--- src/rtl/imem_pkg.sv ---
// Shared types and constants for the instruction-memory arbiter.
// Latency: n/a (declarations only).
// Backpressure: n/a.
package imem_pkg;

    localparam int          IMEM_DEPTH = 1024;
    localparam int          IMEM_AW    = 10;
    localparam logic [31:0] NOP_INSTR  = 32'h0000_0013;

    typedef enum logic [1:0] {
        ST_CLEAR = 2'd0,
        ST_LOAD  = 2'd1,
        ST_RUN   = 2'd2
    } imem_state_t;

endpackage

--- src/rtl/imem_rr_arb.sv ---
// Two-requester round-robin grant between fetch and loader.
// Latency: combinational grant; priority pointer updates on the clock edge after a conflict.
// Backpressure: the loser of a conflict simply sees no grant and is expected to hold.
module imem_rr_arb (
    input  logic SYS_clk,
    input  logic SYS_reset,
    input  logic arb_en,
    input  logic fetch_req,
    input  logic ld_req,
    output logic fetch_win,
    output logic ld_win
);

    logic fetch_prio_q;
    logic conflict;

    assign conflict = arb_en & fetch_req & ld_req;

    always_comb begin
        fetch_win = 1'b0;
        ld_win    = 1'b0;
        if (conflict) begin
            fetch_win = fetch_prio_q;
            ld_win    = ~fetch_prio_q;
        end else if (arb_en) begin
            fetch_win = fetch_req;
            ld_win    = ld_req;
        end
    end

    // Only conflicts move the pointer; uncontested grants leave fairness untouched.
    always_ff @(posedge SYS_clk or negedge SYS_reset) begin
        if (!SYS_reset) begin
            fetch_prio_q <= 1'b1;
        end else if (conflict) begin
            fetch_prio_q <= ~fetch_prio_q;
        end
    end

endmodule

--- src/rtl/imem_arbiter.sv ---
// Instruction memory port owner: optional zero-fill (IMEM_ARBITER_CLEAR_EN), boot load, then loader/fetch sharing.
// Latency: grants are same-cycle; fetch_valid/fetch_instr follow fetch_gnt by one cycle.
// Backpressure: loser holds its request, seeing ld_ready=0 or cpu_stall=1.
module imem_arbiter
    import imem_pkg::*;
#(
    parameter int DEPTH = IMEM_DEPTH,
    parameter int AW    = IMEM_AW
) (
    input  logic          SYS_clk,
    input  logic          SYS_reset,
    input  logic          ld_valid,
    output logic          ld_ready,
    input  logic [AW-1:0] ld_addr,
    input  logic [31:0]   ld_data,
    input  logic          ld_last,
    input  logic          fetch_req,
    input  logic [31:0]   fetch_pc,
    output logic          fetch_gnt,
    output logic          fetch_valid,
    output logic [31:0]   fetch_instr,
    output logic          cpu_stall,
    output logic          boot_done,
    output logic          mem_en,
    output logic          mem_we,
    output logic [AW-1:0] mem_addr,
    output logic [31:0]   mem_wdata,
    input  logic [31:0]   mem_rdata
);

    localparam logic [31:0] DEPTH_PC = 32'(DEPTH);
    localparam logic [AW:0] DEPTH_LD = (AW+1)'(DEPTH);

    imem_state_t   state_q;
    imem_state_t   state_nxt;

    logic          ld_in_range;
    logic          pc_in_range;
    logic          arb_en;
    logic          arb_fetch_win;
    logic          arb_ld_win;

    logic          ld_ready_c;
    logic          fetch_gnt_c;
    logic          mem_en_c;
    logic          mem_we_c;
    logic [AW-1:0] mem_addr_c;
    logic [31:0]   mem_wdata_c;

    logic          fetch_valid_q;
    logic          fetch_oor_q;
    logic [31:0]   instr_q;

    assign ld_in_range = ({1'b0, ld_addr} < DEPTH_LD);
    assign pc_in_range = (fetch_pc < DEPTH_PC);
    assign arb_en      = (state_q == ST_RUN);

`ifdef IMEM_ARBITER_CLEAR_EN
    localparam imem_state_t RESET_STATE = ST_CLEAR;

    logic [AW-1:0] clr_cnt_q;
    logic          clr_last;

    assign clr_last = (clr_cnt_q == AW'(DEPTH - 1));

    always_ff @(posedge SYS_clk or negedge SYS_reset) begin
        if (!SYS_reset) begin
            clr_cnt_q <= '0;
        end else if (state_q == ST_CLEAR) begin
            clr_cnt_q <= clr_last ? '0 : clr_cnt_q + AW'(1);
        end
    end
`else
    localparam imem_state_t RESET_STATE = ST_LOAD;
`endif

    imem_rr_arb u_rr_arb (
        .SYS_clk   (SYS_clk),
        .SYS_reset (SYS_reset),
        .arb_en    (arb_en),
        .fetch_req (fetch_req),
        .ld_req    (ld_valid),
        .fetch_win (arb_fetch_win),
        .ld_win    (arb_ld_win)
    );

    always_ff @(posedge SYS_clk or negedge SYS_reset) begin
        if (!SYS_reset) begin
            state_q <= RESET_STATE;
        end else begin
            state_q <= state_nxt;
        end
    end

    always_comb begin
        state_nxt   = state_q;
        ld_ready_c  = 1'b0;
        fetch_gnt_c = 1'b0;
        mem_en_c    = 1'b0;
        mem_we_c    = 1'b0;
        mem_addr_c  = '0;
        mem_wdata_c = '0;
        case (state_q)
`ifdef IMEM_ARBITER_CLEAR_EN
            ST_CLEAR: begin
                mem_en_c   = 1'b1;
                mem_we_c   = 1'b1;
                mem_addr_c = clr_cnt_q;
                if (clr_last) begin
                    state_nxt = ST_LOAD;
                end
            end
`endif
            ST_LOAD: begin
                ld_ready_c = 1'b1;
                if (ld_valid) begin
                    // Out-of-range words are acknowledged but never reach the array.
                    mem_en_c    = ld_in_range;
                    mem_we_c    = ld_in_range;
                    mem_addr_c  = ld_addr;
                    mem_wdata_c = ld_data;
                    if (ld_last) begin
                        state_nxt = ST_RUN;
                    end
                end
            end
            ST_RUN: begin
                if (arb_ld_win) begin
                    ld_ready_c  = 1'b1;
                    mem_en_c    = ld_in_range;
                    mem_we_c    = ld_in_range;
                    mem_addr_c  = ld_addr;
                    mem_wdata_c = ld_data;
                end else if (arb_fetch_win) begin
                    fetch_gnt_c = 1'b1;
                    mem_en_c    = pc_in_range;
                    mem_addr_c  = fetch_pc[AW-1:0];
                end
            end
            default: begin
                state_nxt = RESET_STATE;
            end
        endcase
    end

    // Port controls are decoded from state, so reset must mask them to read as idle immediately.
    assign ld_ready  = SYS_reset & ld_ready_c;
    assign fetch_gnt = SYS_reset & fetch_gnt_c;
    assign mem_en    = SYS_reset & mem_en_c;
    assign mem_we    = SYS_reset & mem_we_c;
    assign mem_addr  = SYS_reset ? mem_addr_c  : '0;
    assign mem_wdata = SYS_reset ? mem_wdata_c : '0;
    assign cpu_stall = fetch_req & ~fetch_gnt;
    assign boot_done = (state_q == ST_RUN);

    always_ff @(posedge SYS_clk or negedge SYS_reset) begin
        if (!SYS_reset) begin
            fetch_valid_q <= 1'b0;
            fetch_oor_q   <= 1'b0;
            instr_q       <= '0;
        end else begin
            fetch_valid_q <= fetch_gnt;
            if (fetch_gnt) begin
                fetch_oor_q <= ~pc_in_range;
            end
            if (fetch_valid_q) begin
                instr_q <= fetch_instr;
            end
        end
    end

    // Read data is live only in the response cycle; instr_q keeps it visible afterwards.
    assign fetch_valid = fetch_valid_q;
    assign fetch_instr = fetch_valid_q ? (fetch_oor_q ? NOP_INSTR : mem_rdata) : instr_q;

endmodule

--- config.mk ---
export PLATFORM = ihp-sg13g2
export DESIGN_NAME = imem_arbiter
export DESIGN_NICKNAME = d
export VERILOG_FILES = /design/src/rtl/imem_pkg.sv /design/src/rtl/imem_rr_arb.sv /design/src/rtl/imem_arbiter.sv
export SDC_FILE = /design/constraint.sdc
export NUM_CORES = 1
export LEC_CHECK = 0
export BUFFER_PORTS_ARGS = -buffer_cell sg13g2_buf_4
export CAP_MARGIN = 5
export CORE_UTILIZATION = 35
export CTS_BUF_LIST = sg13g2_buf_8
export CTS_CLUSTER_DIAMETER = 80
export DETAILED_ROUTE_END_ITERATION = 12
export PLACE_DENSITY = 0.7
export SLEW_MARGIN = 20
export SYNTH_ARGS = -nofsm -noshare
export SYNTH_HDL_FRONTEND = slang
export SYNTH_SLANG_ARGS = --single-unit
export TNS_END_PERCENT = 30
--- constraint.sdc ---
create_clock -name SYS_clk -period 1.7 [get_ports SYS_clk]
set_input_delay 0.34 -clock SYS_clk [delete_from_list [all_inputs] [get_ports SYS_clk]]
set_output_delay 0.34 -clock SYS_clk [all_outputs]
set_load 0.1 [all_outputs]
After elaboration in Yosys (flattened, before gate mapping)

Index checks and enable logic that the tools add are counted.

Bits in registers: 37
Input port bits: 111
Output and inout port bits: 81
Word-level logic and storage cells: 50

Magnitude comparators: 1
Equal/unequal tests: 4
Mux-type cells: 28
Bitwise gates (word level): 11
Reduce and logical (&&, ||, !) cells: 1

Operators by type and width:

| cell                 | count |
|---|---|
| $mux 32              | 5 |
| $pmux 32 s2          | 1 |
| $mux 10              | 4 |
| $lt 32x11->1 const B | 1 |
| $pmux 10 s2          | 1 |
| $mux 1               | 11 |
| $and 1x1->1          | 7 |
| $pmux 1 s2           | 3 |
| $mux 2               | 2 |
| $ne 2x2->1 const B   | 2 |
| $not 1->1            | 4 |
| $pmux 2 s2           | 1 |
| $reduce_and 3->1     | 1 |
| $eq 2x1->1 const B   | 1 |
| $eq 2x2->1 const B   | 1 |

Logic depth before layout (Yosys ltp)

Gate-level depths: netlist of run 1.

Word-level depth: 10
Depth in mapped cells: 7
Depth with buffers taken out: 5

Cells and area by module

A second synthesis of run 1 with hierarchy kept.

Cells, all modules: 252
Area, all modules: 4020.7 um^2

Modules (own cells, without submodules):

| module       | instances | cells an instance | area each (um^2) | sequential area each (um^2) |
|---|---|---|---|---|
| imem_arbiter | 1         | 244               | 3910.0           | 1763.6 |
| imem_rr_arb  | 1         | 8                 | 110.7            | 49.0 |

Worst setup path before layout of run 1

OpenSTA, ideal clock, no wires.

Path kind: flip-flop to output port
Start point: reg fetch_valid_q (netlist: fetch_valid)
End point: out fetch_instr[0]
Arrival time: 1.485 ns
Required time: 1.360 ns
Path slack: -0.125 ns
Stages on the path, launching flop included: 5
Path buffers: 2
Cell sequence: dfrbpq_1 > buf_2 > buf_1 > nor2_1 > a21oi_1

Word-level cells in the longest chain between the ends: 1

Ends and longest elaborated chain:

| item                   | RTL line            | source |
|---|---|---|
| from (decl)            | imem_arbiter.sv:50  | `logic fetch_valid_q;` |
| from (signal assigned) | imem_arbiter.sv:162 | `fetch_valid_q <= fetch_gnt;` |
| $mux 32                | imem_arbiter.sv:174 | `assign fetch_instr = fetch_valid_q ? (fetch_oor_q ? NOP_INSTR : mem_rdata) : instr_q;` |
| to (decl)              | imem_arbiter.sv:21  | `output logic [31:0] fetch_instr,` |

Every way passes these cells.

Worst setup path after layout of run 1

Start point: reg state_q[1]
End point: out mem_addr[1]

Word-level cells in the longest chain between the ends: 8
Elaborated cells between the ends (all ways): 12
Those cells by class: 2 x eq/ne; 8 x mux; 2 x bitwise

Ends and longest elaborated chain:

| item                      | RTL line                                | source |
|---|---|---|
| from (decl)               | imem_arbiter.sv:34                      | `imem_state_t state_q;` |
| from (signal assigned)    | imem_arbiter.sv:91                      | `state_q <= state_nxt;` |
| $eq 2x2->1                | imem_arbiter.sv:56, imem_arbiter.sv:103 |  |
| $and 1x1->1 (2 in series) | imem_rr_arb.sv:17                       | `assign conflict = arb_en & fetch_req & ld_req;` |
| $mux 1                    | imem_rr_arb.sv:22                       | `if (conflict) begin` |
| $mux 10                   | imem_arbiter.sv:134                     | `end else if (arb_fetch_win) begin` |
| $mux 10                   | imem_arbiter.sv:128                     | `if (arb_ld_win) begin` |
| $pmux 10 s2 *             | imem_arbiter.sv:103                     | `case (state_q)` |
| $mux 10 *                 | imem_arbiter.sv:151                     | `assign mem_addr = SYS_reset ? mem_addr_c : '0;` |
| to (decl)                 | imem_arbiter.sv:26                      | `output logic [AW-1:0] mem_addr,` |

Mark *: on every way between the ends. The rest lies on a longest branch, timed or not.

==> flow_summary.ini, run 1 <==
[clock_tree]
clk_pin_slew_ns = 0.03
cts_tree = built
cts.root.buffer_cell = buf_8
htreeDepth = 3
numClockSinks = 37
ctsHoldBuffers = 0
clockBufferDepth = 2
cts_buffers = 9
clock_latency_ns = 0.17

[global_routing]
grt_pass1_wl_um = 19170
grt_antenna_before_repair = 0
gr-total-overflow = 0
grt_pass1_vias = 2533
track_usage_pct = 9.002
grt_max_degree = 9

[pwr]
p_leak_nw = 300.2
ir_drop_v = 0.006914
total_power_mw = 2.537
power_density_nw_per_um2 = 360.0

[timing]
drv_fanout = 0
tns_ns = 0
tightestPinTransition_ns = 0.2153
finalHoldViolations = 0
finalSetupViolCount = 0
drv_slew = 0
holdWs_ns = 0.2943
final.min_clock_period_ns = 1.551
fmaxAchievable_ghz = 0.6449
relSlewSlack_pct = 91.41
finalCritPeriodShare_pct = 91.22
rsz0062_at_grt = false
fin_skew_ns = 0.004083

[cells_and_area]
area_delta_synth_final_pct = 78.25
layout.nets = 567
n_antenna_cell = 0
final_util_pct = 65.39
n_fill_cell = 560
drive_gt1_share_pct = 46.83

[routing]
drtAntennaViolNets = 0
num_vias = 2329
firstDrtPassIters = 4
finalWirelength_um = 13140
drcViolationCount = 0
wire_per_inst_um = 28.75
routed_via_density = 5.096
drt_iter0_markers = 157

[setup_path]
worstRegToRegCells = 5
r2r-end = instr_q[20]
cp.required_ns = 1.36
startpoint_type = register
r2r_slack_ns = 0.66
worstReg2RegStart = fetch_valid
arrival_ns = 1.21
worstSetupPathType = register to primary output
crit_fanout = 7
end_kind = primary output

[die]
dieWidth_um = 141.3
dieArea_um2 = 19960
nWellTaps = 0
core-area_um2 = 10780
dieHeight_um = 141.3
io_pins = 192
std_cell_rows = 27
start_util_pct = 36.68

[hold_path]
hold_end = u_rr_arb.fetch_prio_q
hold-path-cell-count = 1
hp-start = u_rr_arb.fetch_prio_q
hp-class = register to register

[logic_synthesis]
synth.distinct_cells = 22
ys_ff_latch = 37
synthTopCellsByArea = dfrbpq_1 46%, a21o_1 22%, and2_1 9.9%
dominantRegCellSynth = dfrbpq_1
synth_area_um2 = 3954
yosysMostFrequentCell = a21o_1
synth_top_area_share_pct = 45.85
syn-instance-count = 236
syn-num-nets = 347
synth.largest_area_cell = dfrbpq_1
synth.avg_cell_area_um2 = 16.75
synthTopCellsByCount = 68 x a21o_1, 43 x and2_1, 37 x dfrbpq_1, 30 x nor2b_1, 8 x buf_2
synth_warnings = 1
synth_seq_area_share_pct = 45.85

[place]
portBuffers = 191
gp_congestion = 0.5960
post-dp-hpwl_um = 11830

[status]
outcome = finished clean

[run]
cap_violations = 0
==> cells in the final DEF (no fill, tap or decap), drive strengths merged <==
master,n
nor2b,30
a21oi,8
nor2,7
inv,10
dfrbpq,37
nor4,6
a21o,68
xnor2,1
o21ai,3
nand2,3
buf,235
and4,2
and2,43
nand3,1
or2,3
==> metal layers <==
metal / part of all wire (%) / vias to the layer above / GRT usage (%) / wire, um
Metal2: 65 / 1025 / 26.56 / 8493
Metal5: 0 / - / 0 / 0
Metal3: 34 / 38 / 11.31 / 4451
Metal1: - / 1266 / - / -
Metal4: 1.5 / 0 / 0 / 192
==> report_power, final <==
group / internal [mW] / total, mW / switching (mW)
registers: 1.18 / 1.19 / 0.00941
clock network: 0.393 / 0.627 / 0.234
logic: 0.280 / 0.722 / 0.442
==> cells by family after synthesis <==
group | share of synthesized area [%]
buffers and inverters | 6.976
DFF | 45.85
xor gates and xnor gates | 0.3671
and+or+nand+nor | 22.30
AOI/OAI and AO/OA | 24.51
==> area by class of cell <==
class                      instances  area (um2)  area share (%)
timing repair buffer             226        3101           44.00
multi-input combinational        175        1865           26.47
sequential                        37        1813           25.72
clock buffer                       9       212.3           3.012
inverter                           7       39.92          0.5664
clock inverter                     3       16.33          0.2317
==> state kept, by name, summed over array words and instances, names as in the netlist <==
name                   count
instr_q                   32
fetch_valid                1
fetch_oor_q                1
state_q                    2
u_rr_arb.fetch_prio_q      1
==> worst max path at each step <==
stage / from / endpoint / slack [ns] / depth (start not counted)
2_1_floorplan: fetch_valid / fetch_instr[0] / -0.12 / 4
3_3_place_gp: SYS_reset / mem_addr[4] / 0.19 / 8
3_5_place_dp: fetch_req / mem_addr[1] / 0.16 / 8
4_1_cts: fetch_valid / fetch_instr[17] / 0.08 / 5
5_1_grt: fetch_valid / fetch_instr[24] / 0.02 / 5
6_report: state_q[1] / mem_addr[1] / 0.15 / 8
==> through the flow <==
| stage | std cells | cell area, um2 | setup WS, ns |
|---|---|---|---|
| 6_report | 457 | 7047 | 0.1493 |
| 5_1_grt | 457 | 7047 | 0.01598 |
| 4_1_cts | 457 | 7044 | 0.08195 |
| 3_5_place_dp | 445 | 6815 | 0.1620 |
| 3_3_place_gp | 445 | 6815 | 0.1911 |
| 2_1_floorplan | 236 | 3954 | -0.1247 |
==> critical path, stage by stage (launching register included) <==
cell and delay, ns:
dfrbpq_1 0.19, nand2_2 0.09, inv_2 0.05, o21ai_1 0.08, a21oi_2 0.12, buf_8 0.11, buf_1 0.11, a21o_1 0.13
buf_4 0.16
==> what timing repair did <==
action	4_1_cts	5_1_grt
setup buffers	0	0
endpoints found under the setup margin	0	8
gates resized for setup	0	2
(Power assumes the default switching activity.)
==> inputs of run 2 (changes only) <==
--- a/config.mk
+++ b/config.mk
@@ -7,13 +7,15 @@
 export LEC_CHECK = 0
 export BUFFER_PORTS_ARGS = -buffer_cell sg13g2_buf_4
 export CAP_MARGIN = 5
-export CORE_UTILIZATION = 35
+export CORE_UTILIZATION = 46
 export CTS_BUF_LIST = sg13g2_buf_8
 export CTS_CLUSTER_DIAMETER = 80
+export CTS_CLUSTER_SIZE = 4
 export DETAILED_ROUTE_END_ITERATION = 12
-export PLACE_DENSITY = 0.7
+export PLACE_DENSITY = 0.88
 export SLEW_MARGIN = 20
 export SYNTH_ARGS = -nofsm -noshare
 export SYNTH_HDL_FRONTEND = slang
+export SYNTH_HIERARCHICAL = 1
 export SYNTH_SLANG_ARGS = --single-unit
 export TNS_END_PERCENT = 30
==> run 2 against run 1 <==
Compared with the run above: the flow now finishes with violations (negative setup slack); critical path type unchanged; synthesized cell count rose by 6.8%; largest power group unchanged; cell area rose by 16%; routed wire length rose by 64%; worst setup slack got worse by 0.48 ns; die area fell by 17%; worst hold slack improved by 0.045 ns; non-clock buffer count rose by 22; clock power rose by 4.8%; utilization rose by 32 points; global-route usage rose by 5.9 points; clock skew barely moved; sequential share of layout area fell by 3.6 points.
==> flow_summary.ini, run 2 <==
[cells_and_area]
largest_register_ffs = 32
reg.largest.list = instr_q x32, state_q x2
layout.nets = 604
layout_common_cells = 149 x buf_4, 58 x a21o_1, 43 x buf_8, 35 x dfrbpq_1, 34 x buf_1
n_antenna_cell = 0
drive_gt1_share_pct = 56.28
final_util_pct = 97.06
area_delta_synth_final_pct = 103.9
largest-register = instr_q
layout_commonest_cell = buf_4

[setup_path]
worstSetupPathType = register to primary output
cp_slowest_cell = a221oi_1
cp_cell_sequence = nand2_2, inv_8, nand2_2, a21oi_2, buf_2, nand3_1, a221oi_1, buf_4, buf_16, buf_1, and2_2, buf_16
crit_fanout = 6
cpPeakStageDelay_ns = 0.21
startpoint_type = register
cp_top_family = buffers and inverters
path_buf_inv = 6
cp.required_ns = 1.36
arrival_ns = 1.69
end_kind = primary output

[global_routing]
gr-total-overflow = 0
grt_pass1_vias = 3140
grt_pass1_wl_um = 25670
grt_antenna_before_repair = 0
grt_max_degree = 9
track_usage_pct = 14.85

[logic_synthesis]
yosysMostFrequentCell = a21o_1
dominantRegCellSynth = dfrbpq_1
ys_ff_latch = 37
synth_area_um2 = 4021
synth_seq_area_share_pct = 45.08
synth_top_area_share_pct = 45.08
synth_warnings = 4
synthTopCellsByArea = dfrbpq_1 45%, a21o_1 22%, and2_1 7.4%
synth.largest_area_cell = dfrbpq_1
syn-instance-count = 252
syn-num-nets = 363
synth.avg_cell_area_um2 = 15.96
synthTopCellsByCount = 69 x a21o_1, 37 x dfrbpq_1, 33 x and2_1, 30 x nor2b_1, 19 x inv_1
synth.distinct_cells = 24

[routing]
wire_per_inst_um = 43.61
drt_iter0_markers = 412
firstDrtPassIters = 5
finalWirelength_um = 21540
drtAntennaViolNets = 0
routed_via_density = 6.757
drcViolationCount = 0
num_vias = 3338

[die]
dieHeight_um = 128.5
dieWidth_um = 128.5
core-area_um2 = 8448
start_util_pct = 47.59
std_cell_rows = 24
io_pins = 192
dieArea_um2 = 16510
nWellTaps = 0

[clock_tree]
clk_pin_slew_ns = 0.03
cts.root.buffer_cell = buf_8
clockBufferDepth = 2
cts_buffers = 9
cts_tree = built
numClockSinks = 37
clock_latency_ns = 0.17
htreeDepth = 3

[timing]
final.min_clock_period_ns = 2.027
relSlewSlack_pct = 90.14
holdWs_ns = 0.3389
fin_ws_ns = -0.3267
fmaxAchievable_ghz = 0.4934
drv_slew = 0
finalCritPeriodShare_pct = 119.2
finalHoldViolations = 0
tightestPinTransition_ns = 0.2471
fin_skew_ns = 0.003941
rsz0062_at_grt = true
finalSetupViolCount = 46
drv_fanout = 0

[pwr]
combPwrFrac_pct = 33.2
p_clk_share_pct = 23.8
power_density_nw_per_um2 = 337.0
ir_drop_v = 0.001715
switching_share_pct = 28.20
p_sw_mw = 0.7793
total_power_mw = 2.764
seqPwrFrac_pct = 43.1
cell_internal_pwr_mw = 1.984
p_leak_nw = 162.2

[place]
gp_congestion = 0.6555
portBuffers = 191
post-dp-hpwl_um = 11710
pre_cts_slack_ns = -0.07119

[status]
violations = negative setup slack
outcome = complete, but fails checks

[run]
cap_violations = 0

[hold_path]
hp-class = register to register
[run 2: worst reg2reg max path, delay by kind of cell (launching register included)]
kind	cells	stage delay [ns]
AO/OA/AOI/OAI	2	0.19
buffers and inverters	3	0.25
flip-flops	1	0.19
AND/OR/NAND/NOR	4	0.56
[run 2: worst paths after layout]
check	end	cells past startpoint	start	slack, ns
setup / recovery	mem_wdata[4]	12	state_q[0]	-0.33
max in group asynchronous	instr_q[29]	4	SYS_reset	0.58
min in group asynchronous	instr_q[19]	2	SYS_reset	0.56
setup reg to reg	fetch_oor_q	9	state_q[0]	0.38
hold / removal	u_rr_arb/fetch_prio_q	1	u_rr_arb/fetch_prio_q	0.34
hold reg to reg	u_rr_arb/fetch_prio_q	1	u_rr_arb/fetch_prio_q	0.34
[run 2: cells by family (layout without fill, tap and decap cells)]
family	count (synthesis)	count (layout)	synth area share [%]
XOR/XNOR	1	1	0.3610
AND/OR/NAND/NOR	94	94	21.48
flip-flops	37	37	45.08
AO/OA/AOI/OAI	83	83	25.13
buffers and inverters	37	279	7.942
[run 2: layout make-up]
class                           count  area (um2)
Timing Repair Buffer              248        4037
Multi-Input combinational cell    178        1996
Sequential cell                    37        1816
Fill cell                          96       248.6
Clock buffer                        9       212.3
Inverter                           19       121.6
Clock inverter                      3       16.33
[run 2: metal layers]
layer / vias to the layer above / track usage (%) / routed length, um
Metal1: 1363 / - / -
Metal2: 1645 / 38.38 / 9939
Metal3: 326 / 21.77 / 8534
Metal4: 4 / 1.414 / 3056
Metal5: - / 0 / 11
[run 2: timing repair]
item                                    in CTS  in global routing
endpoints found under the setup margin      44                 57
gates resized for setup                     53                 29
hold buffers                                 0                  0
pin swaps                                   10                  8
setup buffers                               12                  4
[run 2: stage by stage]
stage | area [um2] | TNS (ns) | cells
detailed placement | 7069 | -1.105 | 467
floorplan | 4148 | -0.2643 | 252
CTS | 7927 | -1.073 | 491
global route | 8199 | -15.42 | 494
global placement | 7069 | -0.06429 | 467
finish | 8199 | -12.14 | 494
[run 2: power groups by stage]
stage	logic, mW	registers [mW]	clock network, mW
floorplan	0.402	1.20	0
global placement	0.687	1.20	0
detailed placement	0.699	1.20	0
CTS	0.811	1.19	0.623
global route	0.938	1.19	0.687
finish	0.917	1.19	0.657
